==> src/rtl/up_dn_counter_pkg.sv <==
// Shared constants for the parametrised up/down counter family.
package up_dn_counter_pkg;

  // Behaviour at a limit crossing
  localparam logic MODE_SATURATE = 1'b0;
  localparam logic MODE_WRAP     = 1'b1;

  // Supported counter widths
  localparam int unsigned UDC_MIN_WIDTH = 2;
  localparam int unsigned UDC_MAX_WIDTH = 32;

endpackage

==> src/rtl/param_up_dn_counter_if.sv <==
// Control/status bundle of param_up_dn_counter. The master side drives requests and
// limits, the slave side (the counter) returns the count and status.
interface param_up_dn_counter_if #(
  parameter int unsigned WIDTH = 8
);
  logic             En;
  logic             Load;
  logic [WIDTH-1:0] IN;
  logic             Up;
  logic             Down;
  logic [WIDTH-1:0] Step;
  logic [WIDTH-1:0] Min;
  logic [WIDTH-1:0] Max;
  logic             Wrap_Mode;
  logic             Clr_Flags;
  logic [WIDTH-1:0] Counter;
  logic             High;
  logic             Low;
  logic             Wrap;
  logic             Ovf;
  logic             Unf;
  logic             Cfg_Err;

  modport master (
    output En, Load, IN, Up, Down, Step, Min, Max, Wrap_Mode, Clr_Flags,
    input  Counter, High, Low, Wrap, Ovf, Unf, Cfg_Err
  );

  modport slave (
    input  En, Load, IN, Up, Down, Step, Min, Max, Wrap_Mode, Clr_Flags,
    output Counter, High, Low, Wrap, Ovf, Unf, Cfg_Err
  );
endinterface

==> src/rtl/up_dn_next_value.sv <==
// Combinational next-count calculation for one up or down step, including limit
// crossing detection and the saturate/wrap resolution.
module up_dn_next_value
  import up_dn_counter_pkg::*;
#(
  parameter int unsigned WIDTH = 8
) (
  input  logic [WIDTH-1:0] counter,
  input  logic [WIDTH-1:0] step,
  input  logic [WIDTH-1:0] min,
  input  logic [WIDTH-1:0] max,
  input  logic             up,
  input  logic             mode,
  output logic [WIDTH-1:0] next_val,
  output logic             ovf,
  output logic             unf,
  output logic             wrap
);

  logic [WIDTH:0] sum;
  logic [WIDTH:0] room;
  logic           below;

  // Extra bit keeps the carry of counter + step; room is only meaningful when counter >= min
  always_comb begin
    sum   = {1'b0, counter} + {1'b0, step};
    room  = {1'b0, counter} - {1'b0, min};
    below = (counter < min) || ({1'b0, step} > room);
  end

  // Resolve the step against the limits; a zero step is always a hold
  always_comb begin
    next_val = counter;
    ovf      = 1'b0;
    unf      = 1'b0;
    wrap     = 1'b0;
    if (step != '0) begin
      if (up) begin
        if (sum > {1'b0, max}) begin
          ovf = 1'b1;
          if (mode == MODE_WRAP) begin
            next_val = min;
            wrap     = 1'b1;
          end else begin
            next_val = max;
          end
        end else begin
          next_val = sum[WIDTH-1:0];
        end
      end else begin
        if (below) begin
          unf = 1'b1;
          if (mode == MODE_WRAP) begin
            next_val = max;
            wrap     = 1'b1;
          end else begin
            next_val = min;
          end
        end else begin
          next_val = counter - step;
        end
      end
    end
  end

endmodule

==> src/rtl/param_up_dn_counter.sv <==
// Parametrised up/down counter with runtime limits, saturate/wrap mode, wrap pulse and
// overflow/underflow flags. Define PARAM_UP_DN_COUNTER_STICKY_EN to make Ovf/Unf sticky
// until Clr_Flags or reset; otherwise they are one-cycle event pulses.
module param_up_dn_counter
  import up_dn_counter_pkg::*;
#(
  parameter int unsigned      WIDTH   = 8,
  parameter logic [WIDTH-1:0] RST_VAL = '0
) (
  input logic                 CLK,
  input logic                 RST,
  param_up_dn_counter_if.slave bus
);

  if (WIDTH < UDC_MIN_WIDTH || WIDTH > UDC_MAX_WIDTH) begin : g_width_check
    $error("param_up_dn_counter: WIDTH out of supported range");
  end

  logic [WIDTH-1:0] counter_q, counter_d;
  logic             wrap_q, wrap_d;
  logic             ovf_q, ovf_d;
  logic             unf_q, unf_d;
  logic             cfg_err;
  logic             count_req;
  logic             ovf_ev, unf_ev;
  logic [WIDTH-1:0] nv_val;
  logic             nv_ovf, nv_unf, nv_wrap;

  up_dn_next_value #(
    .WIDTH(WIDTH)
  ) u_next (
    .counter (counter_q),
    .step    (bus.Step),
    .min     (bus.Min),
    .max     (bus.Max),
    .up      (bus.Up),
    .mode    (bus.Wrap_Mode),
    .next_val(nv_val),
    .ovf     (nv_ovf),
    .unf     (nv_unf),
    .wrap    (nv_wrap)
  );

  // Configuration check and single-direction count request
  always_comb begin
    cfg_err   = bus.Min > bus.Max;
    count_req = bus.En & (bus.Up ^ bus.Down);
  end

  // Priority: load, then inconsistent-limit hold, then counting
  always_comb begin
    counter_d = counter_q;
    wrap_d    = 1'b0;
    ovf_ev    = 1'b0;
    unf_ev    = 1'b0;
    if (bus.Load) begin
      if (cfg_err) begin
        counter_d = bus.IN;
      end else if (bus.IN < bus.Min) begin
        counter_d = bus.Min;
      end else if (bus.IN > bus.Max) begin
        counter_d = bus.Max;
      end else begin
        counter_d = bus.IN;
      end
    end else if (!cfg_err && count_req) begin
      counter_d = nv_val;
      wrap_d    = nv_wrap;
      ovf_ev    = nv_ovf;
      unf_ev    = nv_unf;
    end
  end

`ifdef PARAM_UP_DN_COUNTER_STICKY_EN
  // Sticky flags: a new event on the clearing edge wins over the clear
  always_comb begin
    ovf_d = ovf_ev | (ovf_q & ~bus.Clr_Flags);
    unf_d = unf_ev | (unf_q & ~bus.Clr_Flags);
  end
`else
  logic unused_clr_flags;
  assign unused_clr_flags = bus.Clr_Flags;

  // Pulse flags: high only on the cycle after the event edge
  always_comb begin
    ovf_d = ovf_ev;
    unf_d = unf_ev;
  end
`endif

  // Count and status registers
  always_ff @(posedge CLK or posedge RST) begin
    if (RST) begin
      counter_q <= RST_VAL;
      wrap_q    <= 1'b0;
      ovf_q     <= 1'b0;
      unf_q     <= 1'b0;
    end else begin
      counter_q <= counter_d;
      wrap_q    <= wrap_d;
      ovf_q     <= ovf_d;
      unf_q     <= unf_d;
    end
  end

  assign bus.Counter = counter_q;
  assign bus.High    = counter_q == bus.Max;
  assign bus.Low     = counter_q == bus.Min;
  assign bus.Wrap    = wrap_q;
  assign bus.Ovf     = ovf_q;
  assign bus.Unf     = unf_q;
  assign bus.Cfg_Err = cfg_err;

endmodule

==> src/flat_wrapper.sv <==
// flat-port wrapper written by rule: the top's interface ports become plain ports
module param_up_dn_counter_flat import up_dn_counter_pkg::*;
#(
  parameter int unsigned      WIDTH   = 8,
  parameter logic [WIDTH-1:0] RST_VAL = '0
)
  (CLK, RST, bus_En, bus_Load, bus_IN, bus_Up, bus_Down, bus_Step, bus_Min, bus_Max, bus_Wrap_Mode, bus_Clr_Flags, bus_Counter, bus_High, bus_Low, bus_Wrap, bus_Ovf, bus_Unf, bus_Cfg_Err);
  param_up_dn_counter_if #(.WIDTH(WIDTH)) bus_i ();
  input logic CLK;
  input logic RST;
  input wire logic [$bits(bus_i.En)-1:0] bus_En;
  input wire logic [$bits(bus_i.Load)-1:0] bus_Load;
  input wire logic [$bits(bus_i.IN)-1:0] bus_IN;
  input wire logic [$bits(bus_i.Up)-1:0] bus_Up;
  input wire logic [$bits(bus_i.Down)-1:0] bus_Down;
  input wire logic [$bits(bus_i.Step)-1:0] bus_Step;
  input wire logic [$bits(bus_i.Min)-1:0] bus_Min;
  input wire logic [$bits(bus_i.Max)-1:0] bus_Max;
  input wire logic [$bits(bus_i.Wrap_Mode)-1:0] bus_Wrap_Mode;
  input wire logic [$bits(bus_i.Clr_Flags)-1:0] bus_Clr_Flags;
  output wire logic [$bits(bus_i.Counter)-1:0] bus_Counter;
  output wire logic [$bits(bus_i.High)-1:0] bus_High;
  output wire logic [$bits(bus_i.Low)-1:0] bus_Low;
  output wire logic [$bits(bus_i.Wrap)-1:0] bus_Wrap;
  output wire logic [$bits(bus_i.Ovf)-1:0] bus_Ovf;
  output wire logic [$bits(bus_i.Unf)-1:0] bus_Unf;
  output wire logic [$bits(bus_i.Cfg_Err)-1:0] bus_Cfg_Err;
  assign bus_i.En = bus_En;
  assign bus_i.Load = bus_Load;
  assign bus_i.IN = bus_IN;
  assign bus_i.Up = bus_Up;
  assign bus_i.Down = bus_Down;
  assign bus_i.Step = bus_Step;
  assign bus_i.Min = bus_Min;
  assign bus_i.Max = bus_Max;
  assign bus_i.Wrap_Mode = bus_Wrap_Mode;
  assign bus_i.Clr_Flags = bus_Clr_Flags;
  assign bus_Counter = bus_i.Counter;
  assign bus_High = bus_i.High;
  assign bus_Low = bus_i.Low;
  assign bus_Wrap = bus_i.Wrap;
  assign bus_Ovf = bus_i.Ovf;
  assign bus_Unf = bus_i.Unf;
  assign bus_Cfg_Err = bus_i.Cfg_Err;
  param_up_dn_counter #(.WIDTH(WIDTH), .RST_VAL(RST_VAL)) u_core (.CLK(CLK), .RST(RST), .bus(bus_i));
endmodule
==> config.mk <==
export PLATFORM = asap7
export DESIGN_NAME = param_up_dn_counter_flat
export DESIGN_NICKNAME = d
export VERILOG_FILES = /design/src/rtl/up_dn_counter_pkg.sv /design/src/rtl/param_up_dn_counter_if.sv /design/src/rtl/up_dn_next_value.sv /design/src/rtl/param_up_dn_counter.sv /design/src/flat_wrapper.sv
export SDC_FILE = /design/constraint.sdc
export NUM_CORES = 1
export LEC_CHECK = 0
export ABC_CLOCK_PERIOD_IN_PS = 663
export BUFFER_PORTS_ARGS = -buffer_cell BUFx4_ASAP7_75t_R
export CORE_ASPECT_RATIO = 1.25
export CORE_MARGIN = 1
export CORE_UTILIZATION = 50
export CORNER = BC
export DETAILED_ROUTE_END_ITERATION = 10
export GPL_TIMING_DRIVEN = 0
export PLACE_DENSITY_LB_ADDON = 0.12
export SLEW_MARGIN = 25
export SYNTH_ARGS = -nofsm -noshare
export SYNTH_HDL_FRONTEND = slang
export SYNTH_SLANG_ARGS = --single-unit
==> constraint.sdc <==
# times in ps, capacitances in fF
create_clock -name CLK -period 663 [get_ports CLK]
set_input_delay 33.15 -clock CLK [delete_from_list [all_inputs] [get_ports CLK]]
set_output_delay 33.15 -clock CLK [all_outputs]
set_load 1 [all_outputs]
==> key figures <==
Placement
  • HPWL Detailed: 1250 um
  • Placer Congestion: 0.575
  • Port bufs: 41
  • Place WS: 169 ps

Clocking
  • H-tree levels: 1
  • Post-CTS Hold Buffers: 0
  • Clock tree root driver cell: BUFx4
  • Num CTS Buffers: 3
  • Post-cts gate resize count: 0
  • Clk sinks: 11
  • CTS Buffer Depth: 2
  • Worst-Skew Late Latency: 37 ps
  • Clock-pin slew on the worst setup and hold paths: 12 ps
  • TritonCTS clock tree: built
  • Post-CTS setup buffer count: 0

Timing
  • RSZ-0062 raised after global routing: no
  • Slew Viols, Final: 0
  • Maximum clock rate: 2010 MHz
  • Worst Tran Pin Value: 85.2 ps
  • Final setup vio count: 0
  • Final Hold Vio Count: 0
  • Final worst setup slack: 165 ps
  • Post-Route Setup TNS: 0 ps
  • Fin crit share: 75.2%
  • Crit path time final: 498 ps
  • Final Skew: 1.27 ps
  • Worst rel slew slack: 73.4%

Finish
  • Share of layout cells above drive strength 1: 46.0%
  • Commonest non-fill, non-tap cell in the layout: INVx1
  • N_diodes: 0
  • Final #Nets: 582
  • Core Util, Final: 57.7%
  • Most frequent cells in the layout: INVx1, BUFx4, NAND2x1
  • Filler cell count: 680
  • Area growth, synth to finish: 13.7%

Global route
  • First-pass GRT wire length: 2300 um
  • Gr ovfl total: 0
  • Gr usage total: 11.8%
  • GRT M3 Usage: 26.9%
  • M2 Use GR: 25.0%
  • M4 Use GR: 1.22%
  • GR peak layer: M3
  • Largest net degree at the start of global routing: 12
  • Vias in the first global route: 4466

Route
  • Post-Route WL: 1520 um
  • DR DRC count: 0
  • First DRT Iteration DRCs: 130
  • Antenna viol nets, final: 0
  • Vias post-DR: 4922
  • Drt first pass iters: 4
  • Vias per Instance: 7.98
  • WL/cell: 2.46 um

Power and ir drop
  • P per Cell Area: 6400 nW/um2
  • Peak VDD IR: 2.51 mV
  • Total power: 398 uW
  • LEAKAGE: 0.0388 uW

Floorplan
  • Top Ports: 54
  • Starting Density: 50.7%
  • Die Width: 11.4 um
  • Die Y: 13.7 um
  • Die ar.: 155 um2
  • Rows: 43
  • Total core area: 108 um2

Worst setup path
  • Worst path required time: 696 ps
  • Worst EP arrival: 532 ps
  • Startpoint Class: flip-flop
  • Crit-path max FO: 8
  • Endpoint class of the critical path: flip-flop
  • Kind of critical path: flip-flop to flip-flop
  • R2r setup slk: 165 ps

Logic synthesis
  • Seq/Total Area, Yosys: 7.62%
  • Ys async rst share: 100%
  • Yosys cell types: 53
  • Yosys warns: 1
  • Cells after Synth: 476
  • Seq cells post-synth: 11
  • Synthesized area per cell: 0.115 um2
  • Synth Flop Type: DFFASRHQNx1
  • Netlist Area Pre-Place: 54.7 um2

Worst hold path
  • Worst hold path class: primary input to asynchronous set/reset pin

Run status
  • Status: finished clean

Run
  • Max_cap viols: 0
==> final cells by class <==
class	count	area, um2	area share, %
sequential	11	4.17	6.70
clock buffer	4	0.379	0.609
timing repair buffer	41	4.18	6.73
inverter	53	2.35	3.77
tie	11	0.481	0.774
tap	86	2.51	4.03
buffer	35	3.30	5.30
multi-input combinational	376	44.8	72.1
==> power breakdown <==
part / internal (uW) / switching (uW)
Clock: 12.7 / 9.43
Sequential: 25.7 / 6.31
Combinational: 172 / 172
==> path summary, 6_finish.rpt <==
kind                                       start               endpoint  cells past startpoint
max reg2reg                u_core.bus.Counter[1]  u_core.bus.Counter[3]                     19
min reg2reg                u_core.bus.Counter[7]  u_core.bus.Counter[7]                      2
max                        u_core.bus.Counter[1]  u_core.bus.Counter[3]                     19
min in group CLK                        bus_Load  u_core.bus.Counter[2]                      2
min                                          RST        u_core.bus.Wrap                      2
max in group asynchronous                    RST  u_core.bus.Counter[2]                      2
==> cell usage after synthesis (all sizes together), types with 5 or more instances <==
cell        n  area share (%)
AND2       35             5.6
AND3       14             2.3
AND4       15             2.8
AO21       35             5.6
AO211       6             2.6
AO22        6             1.4
AO221      15             4.1
AO222       6             1.9
AO32        5             1.1
AOI21      10             2.1
AOI211      5             1.6
AOI22       6             1.6
BUF        35             6.0
DFFASRHQN  11             7.6
FA         10             3.7
INV        53             4.3
MAJ        10             2.4
NAND2      42             6.7
NOR2        9             1.5
OA21       22             4.1
OA211      26             5.5
OAI21       7             1.5
OAI22       6             1.6
OR2         6             1.1
OR3        15             2.4
OR4         5            0.93
XNOR2      13             3.8
XOR2       22             6.5
==> worst max-delay path, stage by stage (launching register included) <==
cell and delay [ps]:
DFFASRHQNx1 68, OA211x2 44, AOI211x1 38, AO21x1 21, NAND2x1 9, MAJx2 21
MAJx2 19, INVx1 9, FAx1 13, BUFx2 27, INVx1 18, OA21x2 19
OA21x2 20, NAND2x1 7, OR5x1 37, AO21x2 28, OA211x2 30, AO21x1 18
OA31x2 17, AO221x2 25
==> per-layer routing <==
| layer | share of wire [%] | wire length (um) | vias to the layer above |
|---|---|---|---|
| M4 | 8.6 | 131 | 58 |
| M7 | 0 | 0 | - |
| M2 | 33 | 500 | 2720 |
| M5 | 3.6 | 55 | 0 |
| M1 | - | - | 1819 |
| M6 | 0 | 0 | 0 |
| M3 | 55 | 831 | 325 |
==> kinds of logic (layout without fill, tap and decap cells) <==
| group | count (synthesis) | count (layout) | share of synthesized area, % |
|---|---|---|---|
| and+or+nand+nor | 153 | 153 | 26.4 |
| buffers and inverters | 88 | 133 | 10.3 |
| other | 1 | 11 | 0.0800 |
| adders and majority gates | 20 | 20 | 6.13 |
| DFF | 11 | 11 | 7.62 |
| xor gates and xnor gates | 35 | 35 | 10.3 |
| AOI/OAI and AO/OA | 168 | 168 | 39.2 |
==> sequential cells by signal, indices dropped and copies added (netlist names) <==
signal              flops
u_core.bus.Counter      8
u_core.bus.Ovf          1
u_core.bus.Unf          1
u_core.bus.Wrap         1
==> stage by stage <==
step | hold WS, ps | instances | area, um2
after floorplan | 32.7 | 486 | 55.1
after global placement | 55.6 | 613 | 61.8
after detailed placement | 56.4 | 613 | 61.8
after CTS | 17.1 | 617 | 62.2
after global routing | 18.0 | 617 | 62.2
final | 17.1 | 617 | 62.2
Power figures use the tool's default switching activity.
